==> src/rtl/instr_emit_pkg.sv <==
// Shared widths, format/state encodings and the field-to-word packer for instr_emit.
package instr_emit_pkg;

  localparam int unsigned WORD_SIZE  = 16;
  localparam int unsigned NIB_SIZE   = 4;
  localparam int unsigned BYTE_SIZE  = 8;
  localparam int unsigned ADDR_WIDTH = 8;
  localparam int unsigned FIFO_DEPTH = 4;
  localparam int unsigned ALUOP_W    = 3;
  localparam int unsigned FMT_W      = 2;

  typedef enum logic [FMT_W-1:0] {
    FMT_R   = 2'd0,
    FMT_I   = 2'd1,
    FMT_S   = 2'd2,
    FMT_RSV = 2'd3
  } fmt_e;

  typedef enum logic [1:0] {
    ST_IDLE  = 2'd0,
    ST_RUN   = 2'd1,
    ST_DRAIN = 2'd2
  } state_e;

  typedef logic [WORD_SIZE-1:0] word_t;

  typedef struct packed {
    fmt_e                 fmt;
    logic                 isaluop;
    logic [ALUOP_W-1:0]   aluop;
    logic [NIB_SIZE-1:0]  opcode;
    logic [NIB_SIZE-1:0]  reg1;
    logic [NIB_SIZE-1:0]  reg2;
    logic [NIB_SIZE-1:0]  reg3;
    logic [BYTE_SIZE-1:0] bigval;
    logic [NIB_SIZE-1:0]  smallval;
  } instr_fields_t;

  // Pack decoded fields MSB-first; the reserved format falls back to the R layout.
  function automatic word_t encode_word(instr_fields_t f);
    logic [NIB_SIZE-1:0] op;
    word_t               w;
    op = f.isaluop ? {1'b1, f.aluop} : f.opcode;
    case (f.fmt)
      FMT_I:   w = {op, f.reg1, f.bigval};
      FMT_S:   w = {op, f.reg1, f.reg2, f.smallval};
      default: w = {op, f.reg1, f.reg2, f.reg3};
    endcase
    return w;
  endfunction

endpackage

==> src/rtl/instr_emit_if.sv <==
// Field-input handshake plus instruction-memory write port of instr_emit.
interface instr_emit_if;
  import instr_emit_pkg::*;

  logic                  in_valid;
  logic                  in_ready;
  logic [FMT_W-1:0]      fmt;
  logic                  isaluop;
  logic [ALUOP_W-1:0]    aluop;
  logic [NIB_SIZE-1:0]   opcode;
  logic [NIB_SIZE-1:0]   reg1;
  logic [NIB_SIZE-1:0]   reg2;
  logic [NIB_SIZE-1:0]   reg3;
  logic [BYTE_SIZE-1:0]  bigval;
  logic [NIB_SIZE-1:0]   smallval;

  logic                  mem_we;
  logic [ADDR_WIDTH-1:0] mem_addr;
  logic [WORD_SIZE-1:0]  mem_data;
  logic                  mem_ready;

  modport master (
    output in_valid, fmt, isaluop, aluop, opcode, reg1, reg2, reg3, bigval, smallval,
    output mem_ready,
    input  in_ready, mem_we, mem_addr, mem_data
  );

  modport slave (
    input  in_valid, fmt, isaluop, aluop, opcode, reg1, reg2, reg3, bigval, smallval,
    input  mem_ready,
    output in_ready, mem_we, mem_addr, mem_data
  );
endinterface

==> src/rtl/instr_emit_fifo.sv <==
// Synchronous FIFO buffering encoded words between field input and memory writes.
module instr_emit_fifo #(
  parameter int unsigned WIDTH = 16,
  parameter int unsigned DEPTH = 4
) (
  input  logic             clk,
  input  logic             rst_n,
  input  logic             push_i,
  input  logic             pop_i,
  input  logic [WIDTH-1:0] data_i,
  output logic [WIDTH-1:0] head_c,
  output logic             full_c,
  output logic             empty_c
);

  localparam int unsigned PTR_W = $clog2(DEPTH);
  localparam int unsigned CNT_W = PTR_W + 1;

  logic [WIDTH-1:0] mem_q [DEPTH];
  logic [CNT_W-1:0] wr_ptr_q;
  logic [CNT_W-1:0] rd_ptr_q;

  // Pointers carry one extra wrap bit so full and empty are distinguishable.
  always_ff @(posedge clk or negedge rst_n) begin
    if (!rst_n) begin
      wr_ptr_q <= '0;
      rd_ptr_q <= '0;
    end else begin
      if (push_i) wr_ptr_q <= wr_ptr_q + CNT_W'(1);
      if (pop_i)  rd_ptr_q <= rd_ptr_q + CNT_W'(1);
    end
  end

  always_ff @(posedge clk or negedge rst_n) begin
    if (!rst_n) begin
      mem_q <= '{default: '0};
    end else if (push_i) begin
      mem_q[wr_ptr_q[PTR_W-1:0]] <= data_i;
    end
  end

  assign empty_c = (wr_ptr_q == rd_ptr_q);
  assign full_c  = (wr_ptr_q[PTR_W] != rd_ptr_q[PTR_W]) &&
                   (wr_ptr_q[PTR_W-1:0] == rd_ptr_q[PTR_W-1:0]);
  assign head_c  = mem_q[rd_ptr_q[PTR_W-1:0]];

endmodule

==> src/rtl/instr_emit.sv <==
// Instruction encoder/writer: packs fields into words and streams them to consecutive addresses.
// Optional build macro INSTR_EMIT_CHECK_EN enables rejection of illegal words with an err pulse.
module instr_emit
  import instr_emit_pkg::*;
(
  input  logic                  clk,
  input  logic                  rst_n,
  input  logic                  start,
  input  logic [ADDR_WIDTH-1:0] base_addr,
  input  logic                  flush,
  instr_emit_if.slave           bus,
  output logic [ADDR_WIDTH:0]   count,
  output logic                  busy,
  output logic                  done,
  output logic                  err
);

  state_e                state_q;
  logic [ADDR_WIDTH-1:0] addr_q;
  logic [ADDR_WIDTH:0]   count_q;
  logic                  busy_q;
  logic                  done_q;
  logic                  err_q;

  instr_fields_t         fields_c;
  word_t                 enc_word_c;
  word_t                 fifo_head_c;
  logic                  fifo_full_c;
  logic                  fifo_empty_c;
  logic                  accept_c;
  logic                  reject_c;
  logic                  push_c;
  logic                  pop_c;

  always_comb begin
    fields_c          = '0;
    fields_c.fmt      = fmt_e'(bus.fmt);
    fields_c.isaluop  = bus.isaluop;
    fields_c.aluop    = bus.aluop;
    fields_c.opcode   = bus.opcode;
    fields_c.reg1     = bus.reg1;
    fields_c.reg2     = bus.reg2;
    fields_c.reg3     = bus.reg3;
    fields_c.bigval   = bus.bigval;
    fields_c.smallval = bus.smallval;
  end

  assign enc_word_c = encode_word(fields_c);

  assign bus.in_ready = (state_q == ST_RUN) && !fifo_full_c;
  assign accept_c     = bus.in_valid && bus.in_ready;

`ifdef INSTR_EMIT_CHECK_EN
  // Reserved format and non-ALU opcodes in the ALU range are consumed but dropped.
  assign reject_c = (fields_c.fmt == FMT_RSV) || (!fields_c.isaluop && fields_c.opcode[NIB_SIZE-1]);
`else
  assign reject_c = 1'b0;
`endif

  assign push_c = accept_c && !reject_c;

  assign bus.mem_we   = !fifo_empty_c && (state_q != ST_IDLE);
  assign pop_c        = bus.mem_we && bus.mem_ready;
  assign bus.mem_addr = addr_q;
  assign bus.mem_data = bus.mem_we ? fifo_head_c : '0;

  instr_emit_fifo #(
    .WIDTH (WORD_SIZE),
    .DEPTH (FIFO_DEPTH)
  ) u_fifo (
    .clk     (clk),
    .rst_n   (rst_n),
    .push_i  (push_c),
    .pop_i   (pop_c),
    .data_i  (enc_word_c),
    .head_c  (fifo_head_c),
    .full_c  (fifo_full_c),
    .empty_c (fifo_empty_c)
  );

  // Session FSM with write-address/count tracking; start wins over a simultaneous flush.
  always_ff @(posedge clk or negedge rst_n) begin
    if (!rst_n) begin
      state_q <= ST_IDLE;
      addr_q  <= '0;
      count_q <= '0;
      busy_q  <= 1'b0;
      done_q  <= 1'b0;
      err_q   <= 1'b0;
    end else begin
      done_q <= 1'b0;
      err_q  <= accept_c && reject_c;
      if (pop_c) begin
        addr_q  <= addr_q + ADDR_WIDTH'(1);
        count_q <= count_q + (ADDR_WIDTH + 1)'(1);
      end
      case (state_q)
        ST_IDLE: begin
          if (start) begin
            state_q <= ST_RUN;
            busy_q  <= 1'b1;
            addr_q  <= base_addr;
            count_q <= '0;
          end
        end
        ST_RUN: begin
          if (flush) state_q <= ST_DRAIN;
        end
        ST_DRAIN: begin
          if (fifo_empty_c) begin
            state_q <= ST_IDLE;
            busy_q  <= 1'b0;
            done_q  <= 1'b1;
          end
        end
        default: begin
          state_q <= ST_IDLE;
          busy_q  <= 1'b0;
        end
      endcase
    end
  end

  assign count = count_q;
  assign busy  = busy_q;
  assign done  = done_q;
  assign err   = err_q;

endmodule

==> src/flat_wrapper.sv <==
// flat-port wrapper written by rule: the top's interface ports become plain ports
module instr_emit_flat import instr_emit_pkg::*;
  (clk, rst_n, start, base_addr, flush, count, busy, done, err, bus_in_valid, bus_fmt, bus_isaluop, bus_aluop, bus_opcode, bus_reg1, bus_reg2, bus_reg3, bus_bigval, bus_smallval, bus_mem_ready, bus_in_ready, bus_mem_we, bus_mem_addr, bus_mem_data);
  instr_emit_if bus_i ();
  input  logic clk;
  input  logic rst_n;
  input  logic start;
  input  logic [ADDR_WIDTH-1:0] base_addr;
  input  logic flush;
  output logic [ADDR_WIDTH:0] count;
  output logic busy;
  output logic done;
  output logic err;
  input wire logic [$bits(bus_i.in_valid)-1:0] bus_in_valid;
  input wire logic [$bits(bus_i.fmt)-1:0] bus_fmt;
  input wire logic [$bits(bus_i.isaluop)-1:0] bus_isaluop;
  input wire logic [$bits(bus_i.aluop)-1:0] bus_aluop;
  input wire logic [$bits(bus_i.opcode)-1:0] bus_opcode;
  input wire logic [$bits(bus_i.reg1)-1:0] bus_reg1;
  input wire logic [$bits(bus_i.reg2)-1:0] bus_reg2;
  input wire logic [$bits(bus_i.reg3)-1:0] bus_reg3;
  input wire logic [$bits(bus_i.bigval)-1:0] bus_bigval;
  input wire logic [$bits(bus_i.smallval)-1:0] bus_smallval;
  input wire logic [$bits(bus_i.mem_ready)-1:0] bus_mem_ready;
  output wire logic [$bits(bus_i.in_ready)-1:0] bus_in_ready;
  output wire logic [$bits(bus_i.mem_we)-1:0] bus_mem_we;
  output wire logic [$bits(bus_i.mem_addr)-1:0] bus_mem_addr;
  output wire logic [$bits(bus_i.mem_data)-1:0] bus_mem_data;
  assign bus_i.in_valid = bus_in_valid;
  assign bus_i.fmt = bus_fmt;
  assign bus_i.isaluop = bus_isaluop;
  assign bus_i.aluop = bus_aluop;
  assign bus_i.opcode = bus_opcode;
  assign bus_i.reg1 = bus_reg1;
  assign bus_i.reg2 = bus_reg2;
  assign bus_i.reg3 = bus_reg3;
  assign bus_i.bigval = bus_bigval;
  assign bus_i.smallval = bus_smallval;
  assign bus_i.mem_ready = bus_mem_ready;
  assign bus_in_ready = bus_i.in_ready;
  assign bus_mem_we = bus_i.mem_we;
  assign bus_mem_addr = bus_i.mem_addr;
  assign bus_mem_data = bus_i.mem_data;
  instr_emit u_core (.clk(clk), .rst_n(rst_n), .start(start), .base_addr(base_addr), .flush(flush), .bus(bus_i), .count(count), .busy(busy), .done(done), .err(err));
endmodule
==> config.mk <==
export PLATFORM = asap7
export DESIGN_NAME = instr_emit_flat
export DESIGN_NICKNAME = d
export VERILOG_FILES = /design/src/rtl/instr_emit_pkg.sv /design/src/rtl/instr_emit_if.sv /design/src/rtl/instr_emit_fifo.sv /design/src/rtl/instr_emit.sv /design/src/flat_wrapper.sv
export SDC_FILE = /design/constraint.sdc
export NUM_CORES = 1
export LEC_CHECK = 0
export BUFFER_PORTS_ARGS = -buffer_cell BUFx2_ASAP7_75t_R
export CAP_MARGIN = 20
export CORE_MARGIN = 0.75
export CORE_UTILIZATION = 54
export CORNER = TC
export CTS_CLUSTER_SIZE = 40
export DETAILED_ROUTE_END_ITERATION = 12
export HOLD_SLACK_MARGIN = 15.0
export MAX_ROUTING_LAYER = M5
export PLACE_DENSITY = 0.81
export SLEW_MARGIN = 10
export SYNTH_ARGS = -nofsm -noshare
export SYNTH_HDL_FRONTEND = slang
export SYNTH_HIERARCHICAL = 1
export SYNTH_MINIMUM_KEEP_SIZE = 0
export SYNTH_SLANG_ARGS = --single-unit
==> constraint.sdc <==
# times in ps, capacitances in fF
create_clock -name clk -period 430 [get_ports clk]
set_input_delay 86 -clock clk [delete_from_list [all_inputs] [get_ports clk]]
set_output_delay 86 -clock clk [all_outputs]
set_load 5 [all_outputs]
==> Word-level counts from Yosys, hierarchy flattened <==
Index checks and enable logic that the tools add are counted.
{ "op_classes": {"n_eq_ne": 10, "addsub": 4, "bitwise_logic": 3, "mux": 24, "order_cmp": 3, "n_reduce_logical": 12} }
{ "ops": {"columns": ["op", "n"], "rows": [
  ["$bwmux 64", 1],
  ["$mux 16", 4],
  ["$bmux 16 s2", 1],
  ["$demux 16 s2", 1],
  ["$mux 9", 3],
  ["$mux 8", 3],
  ["$pmux 8 s2", 1],
  ["$add 9x1->9 const B", 1],
  ["$add 8x1->8 const B", 1],
  ["$add 3x1->3 const B", 2],
  ["$ge 3x3->1 const B", 2],
  ["$logic_and 1x1->1", 6],
  ["$mux 2", 3],
  ["$not 2->3", 2],
  ["$pmux 2 s3", 1],
  ["$reduce_and 3->1", 2],
  ["$eq 2x1->1 const B", 2],
  ["$eq 2x2->1 const B", 2],
  ["$mux 1", 4],
  ["$mux 4", 1],
  ["$ne 2x2->1 const B", 2],
  ["$eq 3x3->1", 1],
  ["$lt 3x1->1 const B", 1],
  ["$pmux 1 s3", 1],
  ["other kinds (7)", 8]
]} }
{ "word_totals": {"inputBits": 48, "ff_bits": 91, "word_cells": 67, "out_inout_bits": 38} }

==> Logic depth before layout (Yosys ltp) <==
Gate-level depths: netlist (run 1).
{ "depth": {"ltp_word": 7, "mapped_depth": 13, "ltp_nobuf": 9} }

==> Modules after synthesis <==
The synthesis (run 1) kept the hierarchy.
{ "by_module_without_submodules": {"columns": ["module", "n_inst", "seq_area_each_um2", "cells_per_inst", "area_per_inst_um2"], "rows": [
  ["instr_emit_fifo", 1, 26.536, 381, 54.471],
  ["instr_emit", 1, 7.961, 190, 22.876]
]} }

==> Worst setup path before layout (run 1) <==
No wires, ideal clock.
{ "synth_timing": {"path_type": "register to register", "startpoint": "register u_core.u_fifo.wr_ptr_q[0]", "endpoint": "register u_core/u_fifo/mem_q[24] (netlist name)", "setup_ps": 26.8, "t_required_ps": 403.2, "period_less_slack_ps": 401.9, "arrival_time_ps": 375.1, "path_buffers": 3, "path_slack_ps": 28.1, "stages_incl_launch_ff": 13, "path_cell_list": "DFFASRHQNx1 > BUFx3 > XNOR2x2 > NAND2x1 > NOR2x1 > INVx1 > AND3x1 > AND2x2 > BUFx6f > NAND2x2 > BUFx3 > OR3x1 > OAI21x1"} }
{ "synth_between": {"elab_cells_between_ends": 12, "classes_between": "order compare: 2; eq/ne: 1; mux: 3; bitwise: 1; reduce/logical: 5"} }
{ "synth_lines": {"columns": ["element", "line_no", "rtl"], "rows": [
  ["start, declared", "instr_emit_fifo.sv:20", "logic [CNT_W-1:0] wr_ptr_q;"],
  ["start signal, assigned", "instr_emit_fifo.sv:29", "if (push_i) wr_ptr_q <= wr_ptr_q + CNT_W'(1);"],
  ["$eq 2x2->1", "instr_emit_fifo.sv:44", "(wr_ptr_q[PTR_W-1:0] == rd_ptr_q[PTR_W-1:0]);"],
  ["$logic_and 1x1->1", "instr_emit_fifo.sv:43", "assign full_c = (wr_ptr_q[PTR_W] != rd_ptr_q[PTR_W]) &&"],
  ["net u_core.fifo_full_c", "instr_emit.sv:28", "logic fifo_full_c;"],
  ["$logic_not 1->1", "instr_emit.sv:50", "assign bus.in_ready = (state_q == ST_RUN) && !fifo_full_c;"],
  ["$logic_and 1x1->1", "instr_emit.sv:50", null],
  ["net bus_in_ready", "flat_wrapper.sv:25", "output wire logic [$bits(bus_i.in_ready)-1:0] bus_in_ready;"],
  ["$logic_and 1x1->1", "instr_emit.sv:51", "assign accept_c = bus.in_valid && bus.in_ready;"],
  ["net u_core.accept_c", "instr_emit.sv:30", "logic accept_c;"],
  ["end signal, assigned by index", "instr_emit_fifo.sv:38", "mem_q[wr_ptr_q[PTR_W-1:0]] <= data_i;"],
  ["end, declared", "instr_emit_fifo.sv:19", "logic [WIDTH-1:0] mem_q [DEPTH];"]
]} }
The timed path passes the listed nets, and every way through them passes these cells.
A chain may end at the register's enable or synchronous reset.

==> Worst setup path after layout (run 1) <==
{ "layout_timing": {"startpoint": "register u_core.u_fifo.rd_ptr_q[1]", "endpoint": "output port bus_mem_data[15]"} }
{ "layout_between": {"elab_chain_len": 5, "elab_cells_between_ends": 8, "classes_between": "eq/ne: 1; mux: 4; bitwise: 1; reduce/logical: 2"} }
{ "layout_lines": {"columns": ["element", "line_no", "rtl"], "rows": [
  ["start, declared", "instr_emit_fifo.sv:21", "logic [CNT_W-1:0] rd_ptr_q;"],
  ["start signal, assigned", "instr_emit_fifo.sv:30", "if (pop_i) rd_ptr_q <= rd_ptr_q + CNT_W'(1);"],
  ["$not 2->3 (not written as such)", "instr_emit_fifo.sv:45", "assign head_c = mem_q[rd_ptr_q[PTR_W-1:0]];"],
  ["$bmux 16 s2", "instr_emit_fifo.sv:45", null],
  ["$mux 16 (not written as such) (2 in a row)", "instr_emit_fifo.sv:45", null],
  ["net u_core.fifo_head_c[15]", "instr_emit.sv:27", "word_t fifo_head_c;"],
  ["$mux 16", "instr_emit.sv:65", "assign bus.mem_data = bus.mem_we ? fifo_head_c : '0;"],
  ["end, declared", "flat_wrapper.sv:28", "output wire logic [$bits(bus_i.mem_data)-1:0] bus_mem_data;"]
]} }
The timed path passes the listed nets, and every way through them passes these cells. The select of a mux whose other input is x is not followed.

==> qor.yml, run 1 <==
vias: 5607
fp.dieH_um: 13.5
synth-main-ff-cell: "DFFASRHQNx1"
worstReg2RegStart: "u_core/u_fifo/rd_ptr_q[1]"
clk_pin_slew_ps: 25
start_util: 0.546
critPathArrivalTime_ps: 363
worst_pin_slew_ps: 193
cts_root_buf: "BUFx4"
yosys_warnings: 34
grt_start_max_net_pins: 65
ys_types: 36
vias_per_cell: 6.88
crit_path_start_kind: "flip-flop"
slew_viol_final: 0
grt_pass1_wl_mm: 2.47
gp_congestion: 0.600
fin_skew_ps: 3.68
firstDrtPassIters: 4
drt_iter0_markers: 128
worstRegToRegCells: 8
hold_viol_final: 0
synthAdderAreaFrac: 0
utilization: 0.626
grt_usage: 0.137
hold_path.class: "in2reg"
hp-start: "bus_reg1[0]"
status: "finished with violations"
hold_end: "u_core/u_fifo/mem_q[56]"
fmax_mhz: 2230
worstPathRequired_ps: 344
postCtsSetupBuffers: 0
synth-compound-area-share: 0.206
leakage_nw: 58.5
max-cap-violations: 0
fillers: 746
worstSetupPathType: "reg2out"
netlist_area_um2: 77.3
wirelength_mm: 1.51
syn_area_per_cell_um2: 0.135
worst_slack_ps: -19.3
cts_buffers: 9
hpwlAfterDp_mm: 1.07
r2r_setup_slack_ps: 34
ys_seq_elements: 91
crit_fanout: 64
layout.nets: 771
die_x_um: 13.5
clk_latency_ps: 65
antennaDiodeCount: 0
holdPathStages: 2
rsz0062_at_grt: "false"
finalSetupTns_ps: -93.0
synthArstFlopShare: 1.00
clock-sinks: 91
layout.cells.non_filler: 815
io_pins: 86
r2r-end: "u_core/u_fifo/wr_ptr_q[2]"
tritoncts: "done"
rows: 44
preCtsSetupSlack_ps: 40.3
core_area_um2: 142
synth_comb_area_leader: "simple AND/OR/NAND/NOR gates"
vdd.ir_drop.worst_uv: 4430
period_needed_ps: 449
power_density_nw_per_um2: 17200
maxSlewHeadroom: 0.398
cts_buffer_depth: 2
synth_xor_area_frac: 0.0296
io_buffers: 84
setup_viol: 8
netlist_instances: 571
endpoint_kind: "output port"
syn_to_final_growth_pct: 14.7
drive_above_1_share: 0.331
route.detailed.drc: 0
grt_pass1_vias: 5293
violations: "negative setup slack"
yosys.area_share.simple: 0.217
gr-total-overflow: 0
period_share: 1.04
detail-route-antenna-nets: 0
dieArea_um2: 181
placed_cells: 800
htreeDepth: 3
wl_per_cell_um: 1.86
yosysSeqAreaShare: 0.446
-- state kept, by name, summed over array words and instances (netlist names) --
signal                  cells
u_core/u_fifo/wr_ptr_q      3
u_core/done                 1
u_core/u_fifo/mem_q        64
u_core/u_fifo/rd_ptr_q      3
u_core/busy                 1
u_core/state_q              2
u_core/count                9
u_core/bus.mem_addr         8
-- worst max-delay path by stage --
| stage | from | endpoint | cells after the start |
|---|---|---|---|
| floorplan | u_core/u_fifo/wr_ptr_q[0] | u_core/u_fifo/mem_q[24] | 12 |
| global placement | u_core/u_fifo/rd_ptr_q[1] | u_core/u_fifo/wr_ptr_q[2] | 8 |
| detailed placement | u_core/u_fifo/rd_ptr_q[1] | u_core/u_fifo/wr_ptr_q[2] | 8 |
| CTS | u_core/u_fifo/rd_ptr_q[0] | bus_mem_data[8] | 6 |
| global route | u_core/u_fifo/rd_ptr_q[2] | bus_mem_data[6] | 6 |
| finish | u_core/u_fifo/rd_ptr_q[1] | bus_mem_data[15] | 5 |
-- layout make-up --
type                    count  area (um^2)  share of cell area
multi-input cells         353         35.0               0.394
flip-flops and latches     91         34.5               0.389
repair buffers             92         6.97              0.0785
tie cells                  92         4.02              0.0453
inverters                  84         3.81              0.0429
well taps                  88         2.57              0.0289
clock buffers              15         1.92              0.0217
-- per-stage QoR --
stage / power [mW] / instance area (um^2) / hold WS (ps)
floorplan: 1.26 / 81.2 / 53.4
global placement: 1.36 / 86.7 / 56.0
detailed placement: 1.37 / 86.7 / 56.4
CTS: 1.53 / 88.7 / 41.9
global route: 1.58 / 88.7 / 39.8
finish: 1.53 / 88.7 / 43.9
-- per-layer routing --
layer	track usage	wire (um)
M7	-	0
M2	0.241	553
M6	-	0
M3	0.223	774
M4	0.0228	152
M5	0.0265	34
-- critical path: stages (launching register included) --
cell	delay, ps
DFFASRHQNx1	68
BUFx8	42
OA211x2	66
AO21x1	26
AND2x2	21
BUFx2	26
-- layout by cell type (no fill, tap or decap), types with 2 or more instances in the layout --
cell / instances
DFFASRHQNx1: 91
TIEHIx1: 91
BUFx2: 85
INVx1: 79
AO21x1: 61
OA21x2: 50
NAND2x1: 39
AND2x2: 27
NOR2x1: 24
OR3x1: 24
OR4x1: 21
OA211x2: 20
AND4x1: 17
AND3x1: 14
XNOR2x2: 11
AO21x2: 10
BUFx4: 9
AOI21x1: 7
OAI21x1: 6
BUFx3: 6
OR2x2: 5
BUFx8: 4
AO32x1: 4
XNOR2x1: 3
INVx2: 3
BUFx10: 2
OR5x1: 2
-- cells in the mapped netlist, drive strengths merged, types with 6 or more instances --
| master | instances | area [um^2] |
|---|---|---|
| NOR2 | 25 | 2.25 |
| AND3 | 16 | 1.53 |
| XNOR2 | 14 | 2.29 |
| OR3 | 25 | 2.20 |
| AO21 | 71 | 6.34 |
| AND2 | 28 | 2.51 |
| NAND2 | 40 | 3.56 |
| DFFASRHQN | 91 | 34.5 |
| BUF | 40 | 4.01 |
| OA21 | 50 | 5.10 |
| INV | 84 | 3.76 |
| OR4 | 21 | 2.14 |
| OA211 | 20 | 2.33 |
| AOI21 | 7 | 0.816 |
| OAI21 | 6 | 0.700 |
| AND4 | 17 | 1.74 |
-- power by group --
| group | switching, mW | total (mW) | internal [mW] |
|---|---|---|---|
| logic | 0.474 | 0.881 | 0.407 |
| registers | 0.0774 | 0.488 | 0.411 |
| clock network | 0.0793 | 0.162 | 0.0826 |
-- what timing repair did --
| item | in CTS | in global routing |
|---|---|---|
| hold buffers | 0 | 0 |
| pin swaps | 0 | 0 |
| resized for setup | 1 | 4 |
| hold endpoints to repair | 0 | 0 |
| setup endpoints to repair | 16 | 16 |
-- cells by family (layout without fill, tap and decap cells) --
| kind of cell | Yosys count | after routing |
|---|---|---|
| and+or+nand+nor | 180 | 180 |
| DFF | 91 | 91 |
| xor gates and xnor gates | 14 | 14 |
| other | 3 | 92 |
| buffers and inverters | 124 | 191 |
| AOI/OAI and AO/OA | 159 | 159 |
No activity file was read; power rests on OpenSTA's default activity.
==> run 2, diff against run 1 <==
--- a/config.mk
+++ b/config.mk
@@ -15,6 +15,7 @@
 export HOLD_SLACK_MARGIN = 15.0
 export MAX_ROUTING_LAYER = M5
 export PLACE_DENSITY = 0.81
+export REMOVE_ABC_BUFFERS = 1
 export SLEW_MARGIN = 10
 export SYNTH_ARGS = -nofsm -noshare
 export SYNTH_HDL_FRONTEND = slang
==> run 2 against run 1 <==
  * Sequential share of layout area rose by 0.19 points
  * Setup slack better by 8.4 ps
  * The flow still finishes with violations (negative setup slack)
  * Sequential cell count is the same
  * Critical endpoint is now bus_mem_data[8]
  * Final cell count shrank 0.12%
  * Sequential power is essentially flat
  * Register-to-register slack improved by 25 ps
  * Core utilization down 0.30 points
  * Total power fell by 1.0%
==> qor.yml, run 2 (synthesized netlist as in run 1, its figures left out) <==
power_density_nw_per_um2: 17200  # -0.55%
firstDrtPassIters: 3  # -1
cts_root_buf: "BUFx4"
die_x_um: 13.5  # unchanged
start_util: 0.546  # unchanged
worstRegToRegCells: 8  # unchanged
hpwlAfterDp_mm: 1.02  # -4.6%
grt_pass1_wl_mm: 2.47  # +0.16%
r2r_setup_slack_ps: 59  # +25 ps
setup_viol: 7  # -1
grt_pass1_vias: 5383  # +1.7%
violations: "negative setup slack"
period_share: 1.03  # -0.0194
maxSlewHeadroom: 0.470  # +0.0715
fmax_mhz: 2270  # +1.9%
crit_path_start_kind: "flip-flop"
leakage_nw: 57.9  # -1.1%
critPathTopFamily: "buffers and inverters"
hold_path.class: "in2async"
period_needed_ps: 441  # -8.36 ps
cpPeakStageDelay_ps: 70  # +2 ps
grt_start_max_net_pins: 65  # unchanged
fillers: 741  # -0.67%
grt_usage: 0.139  # +0.00152
regArea_um2: 34.5  # unchanged
drive_above_1_share: 0.331  # -0.000921
utilization: 0.623  # -0.00298
slew_viol_final: 0  # unchanged
core_area_um2: 142  # unchanged
rows: 44  # unchanged
wl_per_cell_um: 1.86  # +0.32%
vdd.ir_drop.worst_uv: 7510  # +69%
io_pins: 86  # unchanged
total_power_mw: 1.52  # -1.0%
worst_slack_ps: -10.9  # +8.36 ps
crit_buf_inv: 3  # +1
htreeDepth: 3  # unchanged
dieArea_um2: 181  # unchanged
fin_skew_ps: 4.18  # +0.506 ps
status: "finished with violations"
vias_per_cell: 6.93  # +0.78%
clk_latency_ps: 64  # about the same
clk_pin_slew_ps: 26  # about the same
crit_fanout: 64  # unchanged
endpoint_kind: "output port"
worstReg2RegStart: "u_core/u_fifo/rd_ptr_q[1]"
r2r-end: "u_core/u_fifo/wr_ptr_q[2]"
crit_slowest_cell: "DFFASRHQNx1"
worstPathRequired_ps: 344  # about the same
io_buffers: 84  # unchanged
largest_reg_flops: 64  # unchanged
detail-route-antenna-nets: 0  # unchanged
worstSetupPathType: "reg2out"
fp.dieH_um: 13.5  # unchanged
max-cap-violations: 0  # unchanged
route.detailed.drc: 0  # unchanged
top_register: "u_core/u_fifo/mem_q"
layout_common_cells: "DFFASRHQNx1, TIEHIx1, BUFx2, INVx1, AO21x1"
vias: 5644  # +0.66%
hold_viol_final: 0  # unchanged
worstPathCellList: "BUFx6f -> INVx1 -> OAI21x1 -> AO21x1 -> AND2x2 -> BUFx2"
placed_cells: 799  # -0.13%
tritoncts: "done"
critPathArrivalTime_ps: 355  # -8 ps
route.m4.wl_um: 150  # -1.3%
cp-startpoint: "u_core/u_fifo/rd_ptr_q[1]"
layout.cells.non_filler: 814  # -0.12%
cts_buffer_depth: 2  # unchanged
rsz0062_at_grt: "false"
drt_iter0_markers: 165  # +29%
gr-total-overflow: 0  # unchanged
wirelength_mm: 1.52  # +0.20%
antennaDiodeCount: 0  # unchanged
whs_ps: 32.4  # -11.6 ps
cts_buffers: 9  # unchanged
routedLengthm2_um: 532  # -3.8%
multi_input_area_um2: 35.0  # unchanged
postCtsHoldBufs: 0  # unchanged
clock-sinks: 91  # unchanged
layout.nets: 770  # -0.13%
routed-wl-m3_um: 799  # +3.2%
preCtsSetupSlack_ps: 58.8  # +18.5 ps
syn_to_final_growth_pct: 14.2
gp_congestion: 0.588  # -1.9%
worst_pin_slew_ps: 170  # -22.9 ps
## run 2: final cells by class
type,instances,share of cell area
Tap cell,88,0.0291
Sequential cell,91,0.391
Clock inverter,1,0.000990
Multi-Input combinational cell,353,0.396
Inverter,84,0.0431
Timing Repair Buffer,91,0.0777
Clock buffer,14,0.0172
Tie cell,92,0.0456
## run 2: worst max path at each step
stage                              endpoint  slack, ps  cells after the start
floorplan           u_core/u_fifo/mem_q[40]       -184                      9
global placement            bus_mem_data[4]         63                      6
detailed placement          bus_mem_data[3]         59                      6
CTS                         bus_mem_data[8]        0.2                      6
global route                bus_mem_data[3]        0.7                      6
finish                      bus_mem_data[8]        -11                      6
## run 2: report_power, final
part	switching [mW]	internal [mW]	leakage, nW	total, mW
Clock	0.0810	0.0632	1.93	0.144
Sequential	0.0759	0.411	15.9	0.487
Combinational	0.478	0.406	40.0	0.885
Total	0.635	0.880	57.9	1.52
## run 2: through the flow
step / cell area, um^2 / setup TNS (ps)
finish: 88.3 / -33.4
global route: 88.3 / 0
CTS: 88.3 / 0
detailed placement: 86.7 / 0
global placement: 86.7 / 0
floorplan: 77.2 / -15393
## run 2: per-layer routing
layer,up-vias,global-route usage,share of wire
M1,2107,-,-
M3,379,0.228,0.53
M7,-,-,0
M4,40,0.0262,0.099
M6,0,-,0
M2,3118,0.235,0.35
M5,0,0.0288,0.023
## run 2: what timing repair did
| action | 4_1_cts | 5_1_grt |
|---|---|---|
| resized for setup | 2 | 2 |
| setup buffers | 0 | 0 |
| endpoints found under the setup margin | 16 | 9 |
| gates cloned | 0 | 0 |
## run 2: worst reg2reg max path, stage by stage (launching register included)
cell and delay [ps]:
DFFASRHQNx1 68, XNOR2x2 43, NAND2x1 15, NOR2x1 11, INVx1 9, AND3x1 28, AND2x2 42, AND3x1 91
XNOR2x2 49
==> run 3, diff against run 2 <==
--- a/config.mk
+++ b/config.mk
@@ -14,7 +14,7 @@
 export DETAILED_ROUTE_END_ITERATION = 12
 export HOLD_SLACK_MARGIN = 15.0
 export MAX_ROUTING_LAYER = M5
-export PLACE_DENSITY = 0.81
+export PLACE_DENSITY_LB_ADDON = 0.12
 export REMOVE_ABC_BUFFERS = 1
 export SLEW_MARGIN = 10
 export SYNTH_ARGS = -nofsm -noshare
==> run 3 against run 2 <==
  * The flow still finishes with violations (negative setup slack)
  * Wire length is 2.4% higher
  * Final cell count is 0.25% higher
  * Core utilization is 0.34 points higher
  * Clock power is 13% higher
  * Highest routed layer unchanged
==> qor.yml, run 3 (synthesized netlist as in run 1, its figures left out) <==
fillers: 781  # +5.4%
rsz0062_at_grt: "false"
grt_pass1_vias: 5244  # -2.6%
whs_ps: 43.6  # +11.2 ps
cts_buffers: 9  # unchanged
clkPwrFrac: 0.106  # +0.011
crit_slowest_cell: "DFFASRHQNx1"
max-cap-violations: 0  # unchanged
layout.cells.non_filler: 816  # +0.25%
total_power_mw: 1.54  # +1.5%
gp_congestion: 0.596  # +1.3%
clk_pin_slew_ps: 25  # about the same
power_density_nw_per_um2: 17300  # +0.94%
dieArea_um2: 181  # unchanged
layout.nets: 772  # +0.26%
status: "finished with violations"
detail-route-antenna-nets: 0  # unchanged
p_sw_uw: 637  # +0.24%
cts_buffer_depth: 2  # unchanged
maxSlewHeadroom: 0.439  # -0.0314
hpwlAfterDp_mm: 1.03  # +1.6%
syn_to_final_growth_pct: 14.8
grt_usage: 0.140  # +0.00196
start_util: 0.546  # unchanged
route.detailed.drc: 0  # unchanged
period_needed_ps: 435  # -5.93 ps
clock-sinks: 91  # unchanged
layout_common_cells: "DFFASRHQNx1, TIEHIx1, BUFx2, INVx1, AO21x1"
top_register: "u_core/u_fifo/mem_q"
seqPwrFrac: 0.317  # -0.004
setup_viol: 5  # -2
postCtsSetupBuffers: 0  # unchanged
violations: "negative setup slack"
io_buffers: 84  # unchanged
crit_path_start_kind: "flip-flop"
worstSetupPathType: "reg2out"
grt_start_max_net_pins: 65  # unchanged
period_share: 1.01  # -0.0138
cpPeakStageDelay_ps: 70  # about the same
htreeDepth: 3  # unchanged
vias_per_cell: 6.90  # -0.51%
preCtsSetupSlack_ps: 58.0  # -0.799 ps
grt_pass1_wl_mm: 2.48  # +0.53%
postCtsHoldBufs: 0  # unchanged
hold_viol_final: 0  # unchanged
placed_cells: 801  # +0.25%
gr-total-overflow: 0  # unchanged
core_area_um2: 142  # unchanged
drive_above_1_share: 0.332  # +0.00184
switching_share: 0.414  # -0.00513
drt_iter0_markers: 122  # -26%
firstDrtPassIters: 4  # +1
wirelength_mm: 1.55  # +2.4%
antennaDiodeCount: 0  # unchanged
worstPathRequired_ps: 344  # about the same
slew_viol_final: 0  # unchanged
cts_root_buf: "BUFx4"
die_x_um: 13.5  # unchanged
crit_fanout: 64  # unchanged
worstPathCellList: "BUFx6f -> NAND2x1 -> OA21x2 -> AO21x1 -> AND2x2 -> BUFx2"
intPower_uw: 901  # +2.4%
utilization: 0.626  # +0.00339
combPwrFrac: 0.577  # -0.007
tritoncts: "done"
endpoint_kind: "output port"
worst_pin_slew_ps: 180  # +10.0 ps
fmax_mhz: 2300  # +1.4%
io_pins: 86  # unchanged
fin_skew_ps: 3.68  # -0.502 ps
wl_per_cell_um: 1.90  # +2.2%
leakage_nw: 58.7  # +1.4%
clk_latency_ps: 65  # about the same
rows: 44  # unchanged
largest_reg_flops: 64  # unchanged
worst_slack_ps: -5.00  # +5.93 ps
vdd.ir_drop.worst_uv: 5110  # -32%
hold_path.class: "in2reg"
vias: 5629  # -0.27%
fp.dieH_um: 13.5  # unchanged
critPathArrivalTime_ps: 349  # -6 ps
[run 3: cell count changes in the layout (fill, tap and decap cells not counted)]
| cell | delta |
|---|---|
| INVx2 | +1 |
| INVx3 | -1 |
| INVx4 | -1 |
| BUFx3 | +2 |
| BUFx2 | -2 |
| BUFx8 | +2 |
| BUFx10 | +1 |
[run 3: per-layer routing]
| layer | share of wire | routed length [um] | GRT usage |
|---|---|---|---|
| M2 | 0.37 | 582 | 0.246 |
| M3 | 0.50 | 779 | 0.226 |
| M6 | 0 | 0 | - |
| M5 | 0.025 | 39 | 0.0316 |
| M4 | 0.098 | 152 | 0.0228 |
| M7 | 0 | 0 | - |
[run 3: worst paths after layout]
check,from,end,slack [ps],cells past startpoint
max,u_core/u_fifo/rd_ptr_q[1],bus_mem_data[4],-5,6
min,bus_reg1[0],u_core/u_fifo/mem_q[56],44,2
max reg2reg,u_core/u_fifo/rd_ptr_q[1],u_core/u_fifo/mem_q[29],59,9
min reg2reg,u_core/u_fifo/mem_q[24],u_core/u_fifo/mem_q[24],56,1
max in group asynchronous,rst_n,u_core/u_fifo/mem_q[35],274,2
min in group asynchronous,rst_n,u_core/count[7],46,1
[run 3: critical path, delay by kind of cell (launching register included)]
family                 cells  cell delay (ps)
DFF                        1               70
buffers and inverters      2               67
and+or+nand+nor            2               59
AOI/OAI and AO/OA          2               49
[run 3: area by class of cell]
type                       count  area [um^2]  area share
multi-input combinational    353         35.0       0.394
sequential                    91         34.5       0.388
timing repair buffer          93         7.04      0.0793
tie                           92         4.02      0.0453
inverter                      84         3.79      0.0427
tap                           88         2.57      0.0289
clock buffer                  15         1.92      0.0217
[run 3: per-stage QoR]
step                      instance area, um^2  setup TNS [ps]
after floorplan                          77.2          -15393
after global placement                   86.8               0
after detailed placement                 86.8               0
after CTS                                88.8               0
after global routing                     88.8               0
final                                    88.8           -7.67
[run 3: power by group through the flow]
stage	combinational (mW)	sequential [mW]	clock, mW
floorplan	0.665	0.541	0
global placement	0.872	0.493	0
detailed placement	0.879	0.495	0
CTS	0.884	0.487	0.165
global route	0.922	0.494	0.172
finish	0.888	0.487	0.163
[run 3: repair_timing]
item	CTS	global route
resized for setup	2	1
endpoints found under the setup margin	16	9
pin swaps	0	0
endpoints found under the hold margin	0	0
